Note: the PDK is modified. The flow below ran on IHP SG13G2 with a modified .lib file, in which the cells' delays, pin capacitances and power were randomly rescaled. The results are therefore not those of the original IHP SG13G2. The other PDK files (.lef, .gds, wire RC) are unchanged.

==> src/rtl/id_ex_stage.sv <==
// id_ex_stage: ID/EX pipeline register with load-use hazard detection and WB write-through bypass.
// Latency: 1 cycle from ID to IDEX_*. pc_write, ifid_write and load_use_stall are combinational.
// Backpressure: ext_stall holds IDEX_* and freezes IF/PC; a load-use hazard inserts one bubble.
//
// Ports: clk/rst_n (async active-low); id_* decoded ID fields; wb_* write-back port;
//        flush / ext_stall pipeline control; IDEX_* registered ID fields plus IDEX_valid;
//        pc_write / ifid_write / load_use_stall front-end control.
// Optional feature: define ID_EX_STALL_CNT_EN to add the saturating stall_cnt output.
module id_ex_stage #(
  parameter int XLEN = 32
`ifdef ID_EX_STALL_CNT_EN
  , parameter int CNT_W = 16
`endif
) (
  input  logic            clk,
  input  logic            rst_n,
  input  logic            id_valid,
  input  logic [XLEN-1:0] id_pc,
  input  logic [4:0]      id_rs1,
  input  logic [4:0]      id_rs2,
  input  logic [4:0]      id_rd,
  input  logic            id_uses_rs1,
  input  logic            id_uses_rs2,
  input  logic [XLEN-1:0] id_rs1_data,
  input  logic [XLEN-1:0] id_rs2_data,
  input  logic [XLEN-1:0] id_imm,
  input  logic [3:0]      id_alu_op,
  input  logic            id_alu_src,
  input  logic            id_reg_write,
  input  logic            id_mem_read,
  input  logic            id_mem_write,
  input  logic            id_mem_to_reg,
  input  logic            wb_reg_write,
  input  logic [4:0]      wb_rd,
  input  logic [XLEN-1:0] wb_data,
  input  logic            flush,
  input  logic            ext_stall,
  output logic            IDEX_valid,
  output logic [XLEN-1:0] IDEX_pc,
  output logic [4:0]      IDEX_rs1,
  output logic [4:0]      IDEX_rs2,
  output logic [4:0]      IDEX_rd,
  output logic            IDEX_uses_rs1,
  output logic            IDEX_uses_rs2,
  output logic [XLEN-1:0] IDEX_rs1_data,
  output logic [XLEN-1:0] IDEX_rs2_data,
  output logic [XLEN-1:0] IDEX_imm,
  output logic [3:0]      IDEX_alu_op,
  output logic            IDEX_alu_src,
  output logic            IDEX_reg_write,
  output logic            IDEX_mem_read,
  output logic            IDEX_mem_write,
  output logic            IDEX_mem_to_reg,
  output logic            pc_write,
  output logic            ifid_write,
  output logic            load_use_stall
`ifdef ID_EX_STALL_CNT_EN
  , output logic [CNT_W-1:0] stall_cnt
`endif
);

  typedef struct packed {
    logic            valid;
    logic [XLEN-1:0] pc;
    logic [4:0]      rs1;
    logic [4:0]      rs2;
    logic [4:0]      rd;
    logic            uses_rs1;
    logic            uses_rs2;
    logic [XLEN-1:0] rs1_data;
    logic [XLEN-1:0] rs2_data;
    logic [XLEN-1:0] imm;
    logic [3:0]      alu_op;
    logic            alu_src;
    logic            reg_write;
    logic            mem_read;
    logic            mem_write;
    logic            mem_to_reg;
  } idex_t;

  idex_t idex_q, idex_d;
  logic  hazard;
  logic  wb_wr_nz;

  always_comb begin
    // x0 is never a bypass source or a hazard target.
    wb_wr_nz = wb_reg_write & (wb_rd != 5'd0);
    hazard   = idex_q.valid & idex_q.mem_read & (idex_q.rd != 5'd0) & id_valid &
               ((id_uses_rs1 & (id_rs1 == idex_q.rd)) |
                (id_uses_rs2 & (id_rs2 == idex_q.rd)));

    idex_d         = idex_q;
    pc_write       = 1'b1;
    ifid_write     = 1'b1;
    load_use_stall = 1'b0;

    if (flush) begin
      // A bubble is all-zero: no valid, no controls, no register indices.
      idex_d = '0;
    end else if (ext_stall) begin
      pc_write   = 1'b0;
      ifid_write = 1'b0;
      // Refresh held operands when their producer retires during the stall.
      if (wb_wr_nz && (wb_rd == idex_q.rs1)) idex_d.rs1_data = wb_data;
      if (wb_wr_nz && (wb_rd == idex_q.rs2)) idex_d.rs2_data = wb_data;
    end else if (hazard) begin
      idex_d         = '0;
      pc_write       = 1'b0;
      ifid_write     = 1'b0;
      load_use_stall = 1'b1;
    end else begin
      idex_d.valid      = id_valid;
      idex_d.pc         = id_pc;
      idex_d.rs1        = id_rs1;
      idex_d.rs2        = id_rs2;
      idex_d.rd         = id_rd;
      idex_d.uses_rs1   = id_uses_rs1;
      idex_d.uses_rs2   = id_uses_rs2;
      // Write-through: the register file read misses the value written this cycle.
      idex_d.rs1_data   = (wb_wr_nz && (wb_rd == id_rs1)) ? wb_data : id_rs1_data;
      idex_d.rs2_data   = (wb_wr_nz && (wb_rd == id_rs2)) ? wb_data : id_rs2_data;
      idex_d.imm        = id_imm;
      idex_d.alu_op     = id_alu_op;
      idex_d.alu_src    = id_alu_src;
      idex_d.reg_write  = id_reg_write;
      idex_d.mem_read   = id_mem_read;
      idex_d.mem_write  = id_mem_write;
      idex_d.mem_to_reg = id_mem_to_reg;
    end
  end

  always_ff @(posedge clk or negedge rst_n) begin
    if (!rst_n) idex_q <= '0;
    else        idex_q <= idex_d;
  end

  assign IDEX_valid      = idex_q.valid;
  assign IDEX_pc         = idex_q.pc;
  assign IDEX_rs1        = idex_q.rs1;
  assign IDEX_rs2        = idex_q.rs2;
  assign IDEX_rd         = idex_q.rd;
  assign IDEX_uses_rs1   = idex_q.uses_rs1;
  assign IDEX_uses_rs2   = idex_q.uses_rs2;
  assign IDEX_rs1_data   = idex_q.rs1_data;
  assign IDEX_rs2_data   = idex_q.rs2_data;
  assign IDEX_imm        = idex_q.imm;
  assign IDEX_alu_op     = idex_q.alu_op;
  assign IDEX_alu_src    = idex_q.alu_src;
  assign IDEX_reg_write  = idex_q.reg_write;
  assign IDEX_mem_read   = idex_q.mem_read;
  assign IDEX_mem_write  = idex_q.mem_write;
  assign IDEX_mem_to_reg = idex_q.mem_to_reg;

`ifdef ID_EX_STALL_CNT_EN
  logic [CNT_W-1:0] stall_cnt_q, stall_cnt_d;

  // Saturating count of inserted load-use bubbles.
  always_comb begin
    stall_cnt_d = stall_cnt_q;
    if (load_use_stall && (stall_cnt_q != {CNT_W{1'b1}})) stall_cnt_d = stall_cnt_q + 1'b1;
  end

  always_ff @(posedge clk or negedge rst_n) begin
    if (!rst_n) stall_cnt_q <= '0;
    else        stall_cnt_q <= stall_cnt_d;
  end

  assign stall_cnt = stall_cnt_q;
`endif

endmodule

==> config.mk <==
export PLATFORM = ihp-sg13g2
export DESIGN_NAME = id_ex_stage
export DESIGN_NICKNAME = d
export VERILOG_FILES = /design/src/rtl/id_ex_stage.sv
export SDC_FILE = /design/constraint.sdc
export NUM_CORES = 1
export LEC_CHECK = 0
export ABC_AREA = 1
export BUFFER_PORTS_ARGS = -buffer_cell sg13g2_buf_2
export CORE_MARGIN = 17
export CORE_UTILIZATION = 42
export CTS_CLUSTER_SIZE = 5
export DETAILED_ROUTE_END_ITERATION = 16
export HOLD_SLACK_MARGIN = 0.15
export LIB_FILES = /design/modified/sg13g2_stdcell_typ_1p20V_25C.lib
export PLACE_DENSITY_LB_ADDON = 0.15
export SYNTH_ARGS = -nofsm -noshare
export SYNTH_HDL_FRONTEND = slang
export SYNTH_SLANG_ARGS = --single-unit
==> constraint.sdc <==
create_clock -name clk -period 1.5 [get_ports clk]
set_input_delay 0.15 -clock clk [delete_from_list [all_inputs] [get_ports clk]]
set_output_delay 0.15 -clock clk [all_outputs]
set_load 0.005 [all_outputs]
==> ihp-sg13g2_excerpts/config.mk <==
# From ihp-sg13g2/config.mk (excerpt)
# A value set with ?= is a default, which the design's own settings replace.
export DONT_USE_CELLS += \
sg13g2_lgcp_1 \
sg13g2_sighold \
sg13g2_slgcp_1 \
sg13g2_dfrbp_2
export MIN_ROUTING_LAYER    ?= Metal2
export MAX_ROUTING_LAYER    ?= Metal5
==> ihp-sg13g2_excerpts/tech.lef <==
# From ihp-sg13g2/lef/sg13g2_tech.lef (excerpt)
LAYER Metal1
  TYPE ROUTING ;
  DIRECTION HORIZONTAL ;
  PITCH 0.42 ;
  WIDTH 0.16 ;
END Metal1
LAYER Metal2
  TYPE ROUTING ;
  DIRECTION VERTICAL ;
  PITCH 0.48 ;
  WIDTH 0.20 ;
END Metal2
LAYER Metal3
  TYPE ROUTING ;
  DIRECTION HORIZONTAL ;
  PITCH 0.42 ;
  WIDTH 0.20 ;
END Metal3
LAYER Metal4
  TYPE ROUTING ;
  DIRECTION VERTICAL ;
  PITCH 0.48 ;
  WIDTH 0.20 ;
END Metal4
LAYER Metal5
  TYPE ROUTING ;
  DIRECTION HORIZONTAL ;
  PITCH 0.42 ;
  WIDTH 0.20 ;
END Metal5
# From ihp-sg13g2/lef/sg13g2_stdcell.lef (excerpt)
SITE CoreSite
  CLASS CORE ;
  SIZE 0.48 BY 3.78 ;
END CoreSite
==> ihp-sg13g2_excerpts/setRC.tcl <==
# From ihp-sg13g2/setRC.tcl (excerpt)
# Resistance in kohm and capacitance in pF, per um of wire. Final timing uses extracted values instead.
set_layer_rc -layer Metal2 -resistance 2.53519E-03 -capacitance 1.69121E-04
set_layer_rc -layer Metal3 -resistance 1.54329E-03 -capacitance 1.82832E-04
set_layer_rc -layer Metal4 -resistance 6.31424E-04 -capacitance 1.66454E-04
set_layer_rc -layer Metal5 -resistance 6.84051E-04 -capacitance 8.57431E-05
set_wire_rc -signal -resistance 2.07259E-03 -capacitance 1.73072E-04
set_wire_rc -clock -resistance 2.48603E-03 -capacitance 1.44812E-04
==> ihp-sg13g2_excerpts/modified/cells.lib <==
/* modified .lib (not the original values) */
/* An excerpt, not the whole library; the values are the modified ones that the flow read. Cells:
   for some kinds of gate, the type with the most instances after synthesis of the first run. It
   also covers part of the worst setup path after synthesis of the first run. Delay tables are given
   for some arcs of that path, cut to the rows and columns near its slews and loads. Further tables
   are examples, with their first few index points only. Other cells, attributes and tables are
   omitted. */
/* /design/modified/sg13g2_stdcell_typ_1p20V_25C.lib (modified) */
library (sg13g2_stdcell_typ_1p20V_25C) {
  delay_model : table_lookup;
  capacitive_load_unit (1,pf);
  leakage_power_unit : "1pW";
  time_unit : "1ns";
  voltage_unit : "1V";
  nom_voltage : 1.2;
  power_lut_template (POWER_7x7ds1) {
    variable_1 : input_transition_time;
    variable_2 : total_output_net_capacitance;
  }
  lu_table_template (TIMING_DELAY_7x7ds1) {
    variable_1 : input_net_transition;
    variable_2 : total_output_net_capacitance;
  }
  power_lut_template (passive_POWER_7x1ds1) {
    variable_1 : input_transition_time;
  }
  cell (sg13g2_a21oi_1) {
    area : 9.072;
    pin (Y) {
      direction : "output";
      function : "!((A1*A2)+B1)";
      max_capacitance : 0.3;
      timing () {
        related_pin : "A1";
        timing_sense : negative_unate;
        timing_type : combinational;
        cell_fall (TIMING_DELAY_7x7ds1) {
          index_1 ("0.0186, 0.0966");
          index_2 ("0.001, 0.0234");
          values ( \
            "0.027641, 0.0939939", \
            "0.0480428, 0.123401" \
          );
        }
      }
    }
    pin (A1) {
      direction : "input";
      capacitance : 0.00328517;
      rise_capacitance : 0.00325465;
      fall_capacitance : 0.00331569;
    }
    pin (A2) {
      direction : "input";
      capacitance : 0.00332394;
      rise_capacitance : 0.00337444;
      fall_capacitance : 0.00327344;
    }
    pin (B1) {
      direction : "input";
      capacitance : 0.00313734;
      rise_capacitance : 0.00321419;
      fall_capacitance : 0.00306049;
    }
  }
  cell (sg13g2_a21oi_2) {
    area : 14.5152;
    cell_leakage_power : 167.131;
    pin (Y) {
      direction : "output";
      function : "!((A1*A2)+B1)";
      max_capacitance : 0.6;
    }
    pin (A1) {
      direction : "input";
      capacitance : 0.00633621;
      rise_capacitance : 0.00627634;
      fall_capacitance : 0.00639608;
    }
    pin (A2) {
      direction : "input";
      capacitance : 0.00662751;
      rise_capacitance : 0.00672678;
      fall_capacitance : 0.00652823;
    }
    pin (B1) {
      direction : "input";
      capacitance : 0.00614772;
      rise_capacitance : 0.006302;
      fall_capacitance : 0.00599343;
    }
  }
  cell (sg13g2_and2_1) {
    area : 9.072;
    cell_leakage_power : 77.0616;
    pin (X) {
      direction : "output";
      function : "(A*B)";
      max_capacitance : 0.3;
      timing () {
        related_pin : "A";
        timing_sense : positive_unate;
        timing_type : combinational;
        cell_rise (TIMING_DELAY_7x7ds1) {
          index_1 ("0.0186, 0.0966, 0.174");
          index_2 ("0.001, 0.0234");
          values ( \
            "0.051712, 0.105364", \
            "0.07682, 0.131231", \
            "0.0932966, 0.148352" \
          );
        }
      }
    }
    pin (A) {
      direction : "input";
      capacitance : 0.00223745;
      rise_capacitance : 0.00223905;
      fall_capacitance : 0.00223585;
    }
    pin (B) {
      direction : "input";
      capacitance : 0.00223179;
      rise_capacitance : 0.00227876;
      fall_capacitance : 0.00218481;
    }
  }
  cell (sg13g2_buf_2) {
    area : 9.072;
    cell_leakage_power : 103.481;
    pin (X) {
      direction : "output";
      function : "A";
      max_capacitance : 0.6;
      timing () {
        related_pin : "A";
        timing_sense : positive_unate;
        timing_type : combinational;
        cell_fall (TIMING_DELAY_7x7ds1) {
          index_1 ("0.0186, 0.0966");
          index_2 ("0.001, 0.0468");
          values ( \
            "0.0482277, 0.0968287", \
            "0.0768897, 0.126518" \
          );
        }
      }
    }
    pin (A) {
      direction : "input";
      capacitance : 0.00230495;
      rise_capacitance : 0.00234344;
      fall_capacitance : 0.00226646;
    }
  }
  cell (sg13g2_dfrbpq_1) {
    area : 48.9888;
    cell_leakage_power : 326.73;
    pin (Q) {
      direction : "output";
      function : "IQ";
      max_capacitance : 0.3;
      timing () {
        related_pin : "CLK";
        timing_sense : non_unate;
        timing_type : rising_edge;
        cell_rise (TIMING_DELAY_7x7ds1) {
          index_1 ("0.0186, 0.0966");
          index_2 ("0.001, 0.0234");
          values ( \
            "0.14537, 0.206047", \
            "0.180311, 0.241523" \
          );
        }
      }
    }
    pin (CLK) {
      direction : "input";
      capacitance : 0.00321283;
      rise_capacitance : 0.00344445;
      fall_capacitance : 0.00294261;
      internal_power () {
        rise_power (passive_POWER_7x1ds1) {
          index_1 ("0.0186, 0.0966");
          values ( \
            "0.0101631, 0.00980766" \
          );
        }
      }
    }
    pin (D) {
      direction : "input";
      capacitance : 0.00164676;
      rise_capacitance : 0.00163505;
      fall_capacitance : 0.00165848;
    }
    pin (RESET_B) {
      direction : "input";
      capacitance : 0.00590053;
      rise_capacitance : 0.00591204;
      fall_capacitance : 0.00589092;
    }
    ff (IQ,IQN) {
      clear : "RESET_B'";
      clocked_on : "CLK";
      next_state : "D";
    }
  }
  cell (sg13g2_inv_1) {
    area : 5.4432;
    cell_leakage_power : 61.7431;
    pin (Y) {
      direction : "output";
      function : "!(A)";
      max_capacitance : 0.3;
      timing () {
        related_pin : "A";
        timing_sense : negative_unate;
        timing_type : combinational;
        cell_fall (TIMING_DELAY_7x7ds1) {
          index_1 ("0.0186, 0.0966");
          index_2 ("0.001, 0.0234");
          values ( \
            "0.0218722, 0.079363", \
            "0.0436526, 0.129635" \
          );
        }
      }
    }
    pin (A) {
      direction : "input";
      capacitance : 0.0028101;
      rise_capacitance : 0.00286082;
      fall_capacitance : 0.0027594;
    }
  }
  cell (sg13g2_nand2_1) {
    area : 7.2576;
    cell_leakage_power : 54.4346;
    pin (Y) {
      direction : "output";
      function : "!(A*B)";
      max_capacitance : 0.3;
      internal_power () {
        related_pin : "B";
        rise_power (POWER_7x7ds1) {
          index_1 ("0.0186, 0.0966, 0.174");
          index_2 ("0.001, 0.0234, 0.039");
          values ( \
            "0.00209078, 0.00224892, 0.00222247", \
            "0.00192727, 0.00210301, 0.00210858", \
            "0.00205197, 0.00203692, 0.00207669" \
          );
        }
      }
    }
    pin (A) {
      direction : "input";
      capacitance : 0.00300137;
      rise_capacitance : 0.00304475;
      fall_capacitance : 0.00295799;
    }
    pin (B) {
      direction : "input";
      capacitance : 0.00309724;
      rise_capacitance : 0.00321987;
      fall_capacitance : 0.00297461;
    }
  }
  cell (sg13g2_nand2b_1) {
    area : 9.072;
    pin (Y) {
      direction : "output";
      function : "!(!A_N*B)";
      max_capacitance : 0.3;
      timing () {
        related_pin : "A_N";
        timing_sense : positive_unate;
        timing_type : combinational;
        cell_fall (TIMING_DELAY_7x7ds1) {
          index_1 ("0.0186, 0.0966");
          index_2 ("0.001, 0.0234, 0.039");
          values ( \
            "0.0469877, 0.119014, 0.167074", \
            "0.0711436, 0.143615, 0.19179" \
          );
        }
      }
    }
    pin (A_N) {
      direction : "input";
      capacitance : 0.00233187;
      rise_capacitance : 0.00236298;
      fall_capacitance : 0.00230075;
    }
    pin (B) {
      direction : "input";
      capacitance : 0.00314638;
      rise_capacitance : 0.00326946;
      fall_capacitance : 0.00302332;
    }
  }
  cell (sg13g2_nor2_1) {
    area : 7.2576;
    cell_leakage_power : 79.6066;
    pin (Y) {
      direction : "output";
      function : "!(A+B)";
      max_capacitance : 0.3;
      timing () {
        related_pin : "B";
        timing_sense : negative_unate;
        timing_type : combinational;
        cell_rise (TIMING_DELAY_7x7ds1) {
          index_1 ("0.0186, 0.0966");
          index_2 ("0.001, 0.0234, 0.039");
          values ( \
            "0.0297727, 0.141023, 0.216701", \
            "0.0489874, 0.170678, 0.24644" \
          );
        }
      }
    }
    pin (A) {
      direction : "input";
      capacitance : 0.00364882;
      rise_capacitance : 0.00361462;
      fall_capacitance : 0.00368302;
    }
    pin (B) {
      direction : "input";
      capacitance : 0.00350287;
      rise_capacitance : 0.00359132;
      fall_capacitance : 0.00341441;
    }
  }
  cell (sg13g2_o21ai_1) {
    area : 9.072;
    cell_leakage_power : 74.7176;
    pin (Y) {
      direction : "output";
      function : "!((A1+A2)*B1)";
      max_capacitance : 0.3;
      timing () {
        related_pin : "A1";
        timing_sense : negative_unate;
        timing_type : combinational;
        cell_rise (TIMING_DELAY_7x7ds1) {
          index_1 ("0.0186, 0.0966");
          index_2 ("0.001, 0.0234");
          values ( \
            "0.0782046, 0.261644", \
            "0.111558, 0.299557" \
          );
        }
      }
      internal_power () {
        related_pin : "B1";
        rise_power (POWER_7x7ds1) {
          index_1 ("0.0186, 0.0966");
          index_2 ("0.001, 0.0234, 0.039");
          values ( \
            "0.00208863, 0.002722, 0.0027126", \
            "0.00189948, 0.00243091, 0.00247898" \
          );
        }
      }
    }
    pin (A1) {
      direction : "input";
      capacitance : 0.00273096;
      rise_capacitance : 0.00280599;
      fall_capacitance : 0.00265593;
    }
    pin (A2) {
      direction : "input";
      capacitance : 0.00270589;
      rise_capacitance : 0.00285731;
      fall_capacitance : 0.00255446;
    }
    pin (B1) {
      direction : "input";
      capacitance : 0.0025998;
      rise_capacitance : 0.00267269;
      fall_capacitance : 0.00252691;
    }
  }
  cell (sg13g2_xor2_1) {
    area : 14.5152;
    cell_leakage_power : 92.4085;
    pin (X) {
      direction : "output";
      function : "(A^B)";
      max_capacitance : 0.3;
      timing () {
        related_pin : "A";
        timing_sense : non_unate;
        timing_type : combinational;
        cell_rise (TIMING_DELAY_7x7ds1) {
          index_1 ("0.0186, 0.0966, 0.174");
          index_2 ("0.001, 0.0234");
          values ( \
            "0.0593135, 0.192574", \
            "0.088213, 0.226005", \
            "0.105899, 0.254146" \
          );
        }
      }
    }
    pin (A) {
      direction : "input";
      capacitance : 0.00465367;
      rise_capacitance : 0.00470906;
      fall_capacitance : 0.00459827;
    }
    pin (B) {
      direction : "input";
      capacitance : 0.00415984;
      rise_capacitance : 0.00422558;
      fall_capacitance : 0.0040941;
    }
  }
}
# results with the modified .lib
* After elaboration in Yosys (flattened, before gate mapping) *
Cells that the tools add are included.

word-level totals
  word-level logic and storage cells = 54
  output and inout bits = 158
  bits in registers = 155

operators by class
  bitwise gates (word level) = 8
  reductions and logical operators = 6
  mux-type cells = 15
  equal/unequal tests = 9

operators with widths
  operator            count
  $mux 155            2
  $mux 32             4
  $mux 64             1
  $mux 50             1
  $mux 41             1
  $eq 5x5->1          6
  $reduce_bool 5->1   2
  $and 1x1->1         7
  $mux 1              6
  $ne 3x2->1 const B  2
  $logic_and 1x1->1   4
  $ne 2x2->1 const B  1
  $or 1x1->1          1

* Logic depth before layout (Yosys ltp) *
Gate-level depths: netlist of the first run.

  word-level depth = 7
  gate-level depth with buffers = 15
  depth with buffers taken out = 12

* Worst setup path after synthesis of the first run *
Ideal clock, no wire load.

  path kind = reg2out
  start point = register idex_q (netlist bit IDEX_rd[1])
  end point = output port pc_write
  arrival time = 0.771 ns
  required time = 1.350 ns
  stages on the path, launching flop included = 12
  setup slack = 0.579 ns
  cells stage by stage = dfrbpq_1 > inv_1 > nand2_1 > nand2_1 > nor2_1 > nand3_1 > nand2_1 > a21oi_1 > buf_4 > buf_2 > nand2b_1 > buf_1

on the way
  cells in the longest elaborated chain, start to end = 7
  elaborated cells between the ends (all ways) = 12

ends and longest elaborated chain
  what                                       RTL line    source
  from (decl)                                81          idex_t idex_q, idex_d;
  from (signal assigned)                     134         else idex_q <= idex_d;
  $eq 5x5->1, or another cell as far along   89          ((id_uses_rs1 & (id_rs1 == idex_q.rd)) |
  $and 1x1->1 (on tied branches)             89, 88, 90
  $or 1x1->1 or $and 1x1->1 (tied branches)  89, 88
  $and 1x1->1 (*)                            88          hazard = idex_q.valid & idex_q.mem_read & (idex_q.rd != 5'd0) & id_valid &
  $mux 1 (*) (3 in a row)                    n/a
  to (decl)                                  54          output logic pc_write,

Mark *: on every way between the ends. The rest lies on a longest branch, timed or not.

* Worst setup path after layout of the first run *
  start point = input port id_rs1[3]
  end point = register idex_q (netlist bit IDEX_rs1_data[9])

on the way
  cells in the longest elaborated chain, start to end = 7
  elaborated cells between the ends (all ways) = 10

ends and longest elaborated chain
  what          RTL line  source
  from (decl)   19        input logic [4:0] id_rs1,
  $eq 5x5->1    89
  $and 1x1->1   89
  $or 1x1->1    89
  $and 1x1->1   88
  $mux 155 (*)  106       end else if (hazard) begin
  $mux 64 (*)   100       end else if (ext_stall) begin
  $mux 155 (*)  97        if (flush) begin

Marked as above.
A chain may end at the register's enable or synchronous reset.

* Cells and area after synthesis of the first run, for the excerpt's cell types *
instances and area
  library cell      count  area of all instances (um^2)
  nand2_1           514    3,730.4
  dfrbpq_1          155    7,593.3
  inv_1             98     533.4
  o21ai_1           91     825.6
  buf_2             49     444.5
  xor2_1            13     188.7
  nor2_1            10     72.6
  nand2b_1          8      72.6
  a21oi_2           3      43.5
  a21oi_1           3      27.2
  and2_1            2      18.1
  other types (10)  216    2,155.5
  total             1,162  15,705.4

* Worst setup path after synthesis of the first run, arc by arc *
Ideal clock, no wire load.

start of the path
  path kind = reg2out
  clock arrival at the launching flip-flop = 0.0000 ns

arcs
  library cell  timing arc  transitions   input slew (ns)  load capacitance (pF)  cell delay (ns)
  dfrbpq_1      CLK to Q    rise to rise  0.0000           0.0147                 0.1741
  inv_1         A to Y      rise to fall  0.0648           0.0120                 0.0713
  nand2_1       A to Y      fall to rise  0.0556           0.0032                 0.0300
  nand2_1       B to Y      rise to fall  0.0232           0.0034                 0.0350
  nor2_1        B to Y      fall to rise  0.0244           0.0032                 0.0424
  nand3_1       B to Y      rise to fall  0.0390           0.0030                 0.0542
  nand2_1       B to Y      fall to rise  0.0396           0.0063                 0.0372
  a21oi_1       A1 to Y     rise to fall  0.0320           0.0051                 0.0435
  buf_4         A to X      fall to fall  0.0376           0.0261                 0.0703
  buf_2         A to X      fall to fall  0.0278           0.0289                 0.0813
  nand2b_1      A_N to Y    fall to fall  0.0445           0.0070                 0.0742
  buf_1         A to X      fall to fall  0.0423           0.0050                 0.0574

end of the path
  arrival time = 0.7709 ns
  required time = 1.3500 ns
  setup slack = 0.5791 ns

# results with the modified .lib
==> results.toml, run 1 <==
[logic_synthesis]
synth_top_area_cell = "dfrbpq_1"
synthCells = 1162
ys_warn_count = 1
netlist_top_cells_area = "dfrbpq_1, nand2_1, nand3_1"
syn_avg_cell_area_sq_um = 13.52
synth_top_area_share_pct = 48.35
synth_fp_nets = 1359
synth_cell_types = 21
synth-seq-area-share_pct = 48.35
ys_ff_latch = 155
syn-cell-area_sq_mm = 0.01571

[clocking]
path_clk_slew_ns = 0.02
clock_latency_ns = 0.27
cts_tree = "built"
clk_path_buf_depth = 3
cts_max_level = 5
clk_root_buffer_cell = "buf_8"
cts_buffers = 49
clock_sinks = 155

[worst_hold_path]
min_path_type = "in -> reg"

[global_route]
grt_max_degree = 17
grt_pass1_vias = 10377
gr-total-overflow = 0
antenna_found_initial = 0
top_usage_layer = "Metal2"
metal3_usage_pct = 20.65
groute.usage.overall_pct = 12.32
metal4_usage_pct = 0.4136
use_metal2_pct = 29.09
grt_pass1_wl_mm = 73.17

[setup_path]
crit_arrival_ns = 1.59
cpMostUsedCell = "nand2_1"
cp-end-kind = "register"
required_ns = 1.66
cp_slowest_cell = "dlygate4sd3_1"
crit_chain = "dlygate4sd3_1 -> buf_2 -> inv_1 -> nand2_1 -> nand2_1 -> nor2_1 -> nand3_1 -> nand2_1 -> a21oi_1 -> buf_4 -> buf_1 -> buf_2 -> nand2_1 -> nand2_1 -> dlygate4sd3_1 -> nand2_1 -> nand2_1"
path_class = "in -> reg"
path_max_fanout = 8
crit_buf_inv = 7
worst_path_largest_cell_delay_ns = 0.30
cpLargestDelayFamily = "buffers and inverters"
start_kind = "input pin"
r2r_slack_ns = 0.11

[drt]
drt-initial-drc-count = 664
firstDrtPassIters = 5
wl_metal4_mm = 1.887
wl_metal2_mm = 24.37
wl_mm = 49.18
antenna_left = 0
vias = 10063
wl_metal3_mm = 22.92
routedWlPerCell_um = 26.89
post_drt_via_cell_ratio = 5.502
drc = 0

[power]
total_power_mw = 12.12
p_leak_nw = 791.0
ir_drop_uv = 33710
power.density_mw_per_mm2 = 505.4

[timing]
slew_headroom_pct = 89.71
finalSetupViolations = 0
max_freq_mhz = 698.9
worst_pin_slew_ns = 0.2581
period_minus_slack_ns = 1.431
drv_slew = 0
rsz0062_at_grt = "no"
fin_setup_tns_ns = 0
skew_ns = 0.004801
fin_crit_sh_pct = 95.39
hold_violations = 0
drv_fanout = 1

[final_layout]
final_cell_mix = "nand2_1, buf_2, dlygate4sd3_1, dfrbpq_1, buf_1"
drive_above_1_share_pct = 24.17
n_antenna_cell = 0
fin_cells = 1829
area_delta_synth_final_pct = 52.62
layout_commonest_cell = "nand2_1"
fin_nets = 2023

[outcome]
violations = "fanout limit"
status = "finished, violations left"

[die]
die-area_sq_mm = 0.05170
die_w_um = 227.4
io_pins = 355
dieHeight_um = 227.4
core_area_sq_mm = 0.03647
start_util_pct = 43.06
nWellTaps = 0
rows = 50

[run]
maxCapViolations = 0

[place]
hpwl_mm = 36.95
dp_cells = 1580
io_buffers = 354
gp_congestion = 0.6172
[power breakdown]
| group | internal [mW] | total, mW | switching (mW) |
|---|---|---|---|
| logic | 0.827 | 1.52 | 0.695 |
| clock network | 3.60 | 5.07 | 1.47 |
| registers | 5.43 | 5.52 | 0.0986 |
| total | 9.85 | 12.1 | 2.26 |
[through the flow]
step                setup WS (ns)  cell area (sq um)  util, %  hold slack, ns
floorplan                  0.5791              15710        -          0.2402
global placement           0.1927              19230    52.72          0.2423
detailed placement         0.1895              19230    52.72          0.2450
CTS                       0.01714              23860    65.42          0.1522
global route             0.002981              23970    65.73          0.1711
finish                    0.06911              23970    65.73          0.1683
[cell families after synthesis]
family	share of synthesized area (%)
buffers and inverters	8.896
flip-flops	48.35
AO/OA/AOI/OAI	5.707
XOR/XNOR	1.571
AND/OR/NAND/NOR	35.48
[per-layer routing]
metal   part of all wire [%]  vias to the layer above
Metal1                     -                     5144
Metal3                    47                      280
Metal5                0.0041                        -
Metal2                    50                     4637
Metal4                   3.8                        2
[cell usage after synthesis]
cell type  number
nand4_1        66
buf_1          27
nor2_2          4
buf_4          10
nor2_1         10
inv_2           1
a21oi_1         3
a21oi_2         3
nor3_1          4
inv_1          98
nand3_1        96
and2_1          2
o21ai_1        91
xor2_1         13
nor2b_1         1
nand2_1       514
buf_2          49
dfrbpq_1      155
buf_8           3
nand2b_1        8
xnor2_1         4
[final cells by class]
type / instances / area (sq um)
Timing Repair Buffer: 702 / 7533
Clock buffer: 54 / 1577
Fill cell: 1814 / 12500
Sequential cell: 155 / 7601
Inverter: 99 / 544.3
Multi-Input combinational cell: 819 / 6715
[worst min-delay path, cell delays in order]
cell and delay [ns]:
buf_2 0.05, nand2_1 0.03, nand2_1 0.03, nand2_1 0.03, nand2_1 0.05, nand2_1 0.04, nand2_1 0.03
[worst paths after layout]
kind,start,to,cells after the start
worst max-delay path,id_rs1[3],IDEX_rs1_data[9],17
worst min-delay path,id_rs2_data[26],IDEX_rs2_data[26],7
worst max register to register,IDEX_rd[4],IDEX_rs1_data[9],15
worst min register to register,IDEX_rs1_data[27],IDEX_rs1_data[27],2
max in group asynchronous,rst_n,IDEX_pc[2],4
min in group asynchronous,rst_n,IDEX_rs2_data[1],2
[repair_timing]
item,4_1_cts,5_1_grt
setup endpoints to repair,0,17
hold buffers,187,0
setup buffers,0,8
hold endpoints to repair,155,0
gates resized for setup,0,14
Power figures use the tool's default switching activity.
==> run 2: changes to the inputs <==
clock period = 1.6 ns   (was 1.5 ns; I/O delays follow)
# results with the modified .lib
==> run 2 against run 1 <==
  * The flow still finishes with violations (fanout limit)
  * Critical endpoint is now IDEX_rs1_data[28]
  * Highest routed layer unchanged
  * Total power is 6.1% lower
  * Clock power is 6.1% lower
  * Critical path depth is 4 lower
  * Non-clock buffer count is 12 lower
  * Design area is 0.45% lower
  * Critical path type unchanged
  * Worst setup slack better by 0.0017 ns
  * Die area stayed put
  * Sequential share of layout area is 0.11 points higher
==> results.toml, run 2 (same netlist as run 1, synthesis figures left out) <==
[timing]
max_freq_mhz = 654.0
hold_violations = 0
rsz0062_at_grt = "no"
worst_pin_slew_ns = 0.4055
drv_fanout = 1
period_minus_slack_ns = 1.529
slew_headroom_pct = 83.83
fin_ws_ns = 0.07085
drv_slew = 0
fin_crit_sh_pct = 95.57
skew_ns = 0.006909
fin_setup_tns_ns = 0
finalSetupViolations = 0

[die]
dieHeight_um = 227.4
nWellTaps = 0
start_util_pct = 43.06
io_pins = 355
rows = 50
die-area_sq_mm = 0.05170
core_area_sq_mm = 0.03647
die_w_um = 227.4

[clocking]
clk_path_buf_depth = 3
clock_sinks = 155
clock_latency_ns = 0.27
cts_tree = "built"
clk_root_buffer_cell = "buf_8"
cts_buffers = 49
cts_max_level = 5
path_clk_slew_ns = 0.02

[setup_path]
r2r_cells = 14
r2r_slack_ns = 0.18
required_ns = 1.76
crit_arrival_ns = 1.69
path_class = "in -> reg"
rr_endpoint = "IDEX_rs1_data[28]"
cp-end-kind = "register"
start_kind = "input pin"
reg2reg_from = "IDEX_rd[1]"
path_max_fanout = 8

[drt]
wl_metal3_mm = 22.50
wl_metal4_mm = 2.219
drc = 0
drt-initial-drc-count = 628
vias = 10193
highest_layer = "Metal5"
firstDrtPassIters = 5
routedWlPerCell_um = 27.28
post_drt_via_cell_ratio = 5.610
wl_mm = 49.57
antenna_left = 0
wl_metal2_mm = 24.83

[power]
ir_drop_uv = 15070
p_int_mw = 9.245
pwr-share-clk_pct = 41.8
p_leak_nw = 795.8
switching_share_pct = 18.75
seq_power_share_pct = 45.5
power.switching_mw = 2.133
pwr-share-comb_pct = 12.7
power.density_mw_per_mm2 = 476.8

[place]
gp_congestion = 0.6155
io_buffers = 354
pre_cts_ws_ns = 0.3035
hpwl_mm = 37.09
place_area_sq_mm = 0.01929

[final_layout]
fillCellCount = 1824
n_antenna_cell = 0
final_cell_area_sq_mm = 0.02386
fin_nets = 2011
drive_above_1_share_pct = 24.05
area_delta_synth_final_pct = 51.94
layout_commonest_cell = "nand2_1"
final_cell_mix = "nand2_1, buf_2, dlygate4sd3_1, dfrbpq_1, buf_1"

[global_route]
antenna_found_initial = 0
groute.usage.overall_pct = 12.39
grt_pass1_vias = 10361
grt_pass1_wl_mm = 73.45
gr-total-overflow = 0
grt_max_degree = 17

[outcome]
violations = "fanout limit"
status = "finished, violations left"

[run]
maxCapViolations = 0

[worst_hold_path]
min_path_type = "in -> async"
## run 2: changes by cell type in the layout (fill, tap and decap cells not counted), sizes merged
cell,delta
dlygate4sd3,-6
buf,-6
## run 2: layout make-up
class | count | area [sq um] | area share, %
Multi-Input combinational cell | 819 | 6724 | 28.18
Clock buffer | 54 | 1577 | 6.607
Timing Repair Buffer | 690 | 7428 | 31.13
Inverter | 99 | 540.7 | 2.266
Sequential cell | 155 | 7593 | 31.82
## run 2: repair_timing
| item | 4_1_cts | 5_1_grt |
|---|---|---|
| setup endpoints to repair | 0 | 30 |
| setup buffers | 0 | 2 |
| resized for setup | 0 | 2 |
| hold endpoints to repair | 155 | 0 |
| hold buffers | 181 | 0 |
## run 2: worst max-delay path by stage
| stage | endpoint | slack (ns) | from | depth (start not counted) |
|---|---|---|---|---|
| after global routing | IDEX_rs1_data[22] | 0.001 | id_rs1[0] | 14 |
| final | IDEX_rs1_data[28] | 0.07 | id_rs1[1] | 13 |
| after global placement | IDEX_rs1_data[29] | 0.30 | IDEX_rd[1] | 12 |
| after floorplan | pc_write | 0.67 | IDEX_rd[1] | 11 |
| after CTS | IDEX_rs1_data[28] | 0.02 | IDEX_rd[1] | 13 |
| after detailed placement | IDEX_rs1_data[26] | 0.30 | IDEX_rd[1] | 12 |
## run 2: per-stage QoR
stage	hold slack [ns]	utilization (%)	std cells	total power [mW]
2_1_floorplan	0.2423	-	1162	5.653
3_3_place_gp	0.2431	52.90	1580	6.295
3_5_place_dp	0.2448	52.90	1580	6.298
4_1_cts	0.1504	65.32	1815	11.38
5_1_grt	0.1610	65.43	1817	11.73
6_report	0.1583	65.43	1817	11.38
## run 2: worst max-delay path: stages
cell and delay, ns:
dlygate4sd3_1 0.28, buf_2 0.08, xor2_1 0.13, nor2_2 0.18, buf_1 0.15, buf_1 0.13, nand4_1 0.11, nand2_1 0.05
nand2_1 0.04, nand2_1 0.02, dlygate4sd3_1 0.28, nand2_1 0.04, nand2_1 0.03
## run 2: power groups by stage
stage               combinational (mW)  clock, mW  sequential [mW]
floorplan                        0.464          0             5.19
global placement                  1.09          0             5.21
detailed placement                1.09          0             5.20
CTS                               1.42       4.79             5.18
global route                      1.56       4.97             5.19
finish                            1.44       4.76             5.18
## run 2: metal layers
metal | vias up | global-route usage, %
Metal1 | 5114 | -
Metal2 | 4719 | 30.38
Metal3 | 356 | 20.16
Metal4 | 4 | 0.07596
Metal5 | - | 0
==> run 3: changes to the inputs <==
ABC_AREA = default   (was 1)
# results with the modified .lib
==> run 3 against run 2 <==
  * The run still ends with fanout limit unresolved
  * Combinational power shrank 8%
  * Non-clock buffer count shrank 23
  * Die area shrank 13%
  * Design area shrank 9.0%
  * Clock power shrank 1%
  * Utilization grew 4.7 points
  * Sequential power grew 1%
  * Worst hold slack gained 0.020 ns
  * Area after synthesis shrank 15%
  * Sequential share of layout area grew 3.2 points
  * Clock-buffer cell count is the same
==> results.toml, run 3 <==
[global_route]
grt_max_degree = 17
groute.usage.overall_pct = 12.40
gr-total-overflow = 0
antenna_found_initial = 0
grt_pass1_vias = 8667
grt_pass1_wl_mm = 63.77

[drt]
routedWlPerCell_um = 30.79
post_drt_via_cell_ratio = 5.711
antenna_left = 0
drt-initial-drc-count = 363
vias = 8035
firstDrtPassIters = 5
drc = 0
wl_mm = 43.32

[logic_synthesis]
synth_top_area_share_pct = 56.73
synth_fp_nets = 950
netlist_top_cells_area = "dfrbpq_1, a21o_1, and2_1"
synthTopCellsByCount = "dfrbpq_1, a21o_1, and2_1"
synth_cell_types = 19
synth.most_common_cell = "dfrbpq_1"
synthCells = 753
synth-seq-area-share_pct = 56.73
ys_ff_latch = 155
syn-cell-area_sq_mm = 0.01339
syn_avg_cell_area_sq_um = 17.78
ys_warn_count = 1
synth_flop_cell = "dfrbpq_1"
synth_top_area_cell = "dfrbpq_1"

[final_layout]
final_cell_mix = "buf_2, dlygate4sd3_1, dfrbpq_1, buf_1, and2_1"
area_delta_synth_final_pct = 62.20
n_antenna_cell = 0
drive_above_1_share_pct = 30.63
layout_commonest_cell = "buf_2"
utilization_pct = 70.12
fin_nets = 1601

[setup_path]
r2r_cells = 9
crit_arrival_ns = 1.73
required_ns = 1.75
path_class = "in -> reg"
cp_slowest_cell = "dlygate4sd3_1"
r2r_slack_ns = 0.08
cpLargestDelayFamily = "buffers and inverters"
rr_endpoint = "IDEX_rs1_data[22]"
cp_num_cells = 11
crit_buf_inv = 5
start_kind = "input pin"
path_max_fanout = 6
cp-end-kind = "register"
cpMostUsedCell = "buf_2"
crit_chain = "dlygate4sd3_1 -> buf_2 -> xor2_1 -> nor4_2 -> a22oi_1 -> or2_2 -> buf_2 -> buf_2 -> a22oi_1 -> o21ai_1 -> dlygate4sd3_1"
timing.critical_path.from = "id_rs2[3]"
reg2reg_from = "IDEX_rd[4]"
worst_path_largest_cell_delay_ns = 0.32

[clocking]
clk_root_buffer_cell = "buf_8"
clock_latency_ns = 0.27
path_clk_slew_ns = 0.02
cts_buffers = 49
cts_tree = "built"
clock_sinks = 155
clk_path_buf_depth = 3
cts_max_level = 5

[die]
start_util_pct = 43.23
rows = 46
die_w_um = 212.5
io_pins = 355
die-area_sq_mm = 0.04517
dieHeight_um = 212.5
nWellTaps = 0
core_area_sq_mm = 0.03096

[timing]
period_minus_slack_ns = 1.574
fin_crit_sh_pct = 98.40
max_freq_mhz = 635.2
fin_ws_ns = 0.02565
drv_fanout = 1
worst_pin_slew_ns = 0.2657
hold_violations = 0
whs_ns = 0.1783
slew_headroom_pct = 89.40
drv_slew = 0
skew_ns = 0.01129
finalSetupViolations = 0

[place]
io_buffers = 354
hpwl_mm = 31.15
gp_congestion = 0.6102
pre_cts_ws_ns = 0.1422

[outcome]
status = "finished, violations left"
violations = "fanout limit"

[worst_hold_path]
holdPathStages = 5
min_path_type = "in -> reg"
min_to = "IDEX_rs2_data[31]"
worstHoldStart = "id_rs2_data[31]"

[power]
total_power_mw = 11.24
power.density_mw_per_mm2 = 517.9
ir_drop_uv = 12390
p_leak_nw = 629.8

[run]
maxCapViolations = 0
[run 3: changes by cell type after synthesis, sizes merged, moves of 25 or more]
cell and change:
nor2 +52, nand2 -450, a21o +94, nand3 -96
nand2b +25, inv -98, and2 +92, nand4 -61
o21ai -25, a22oi +65
[run 3: cell type report]
cell class	instances	area, sq um
fill	1336	9252
sequential	155	7601
clock buffer	54	1577
inverter	1	5.443
timing repair buffer	667	7261
multi-input combinational	530	5269
[run 3: worst max path at each step]
| stage | to | slack, ns |
|---|---|---|
| detailed placement | IDEX_rs2_data[17] | 0.14 |
| floorplan | pc_write | 0.43 |
| finish | IDEX_rs1_data[22] | 0.03 |
| CTS | load_use_stall | 0.003 |
| global route | IDEX_rs1_data[29] | -0.005 |
| global placement | IDEX_rs2_data[6] | 0.16 |
[run 3: kinds of logic after synthesis]
logic type      share of synthesized area [%]
simple gates                            17.22
compound gates                          18.66
xor+xnor                                3.254
flops                                   56.73
buf+inv                                 4.135
[run 3: what timing repair did]
action	CTS	global route
hold buffers	191	0
pin swaps	0	6
setup buffers	0	5
endpoints found under the setup margin	1	14
gates resized for setup	1	18
hold endpoints to repair	156	0
[run 3: through the flow]
stage / instance area [sq um] / cells / setup TNS [ns]
2_1_floorplan: 13390 / 753 / 0
3_3_place_gp: 16930 / 1158 / 0
3_5_place_dp: 16930 / 1158 / 0
4_1_cts: 21630 / 1403 / 0
5_1_grt: 21710 / 1407 / -0.01190
6_report: 21710 / 1407 / 0
[run 3: tightest hold or removal path: cells and delay by family]
kind / cells / cell delay, ns
buffers and inverters: 1 / 0.05
AOI/OAI and AO/OA: 2 / 0.13
and+or+nand+nor: 2 / 0.06
[run 3: routing by layer]
metal | track usage [%] | routed length, um
Metal4 | 0.3125 | 1355
Metal5 | 0 | 12
Metal3 | 20.54 | 20110
Metal2 | 29.69 | 21840
[run 3: power by group]
group	internal, mW	total [mW]	switching [mW]
sequential	5.13	5.24	0.108
clock	3.37	4.69	1.32
combinational	0.790	1.32	0.526
total	9.29	11.2	1.95
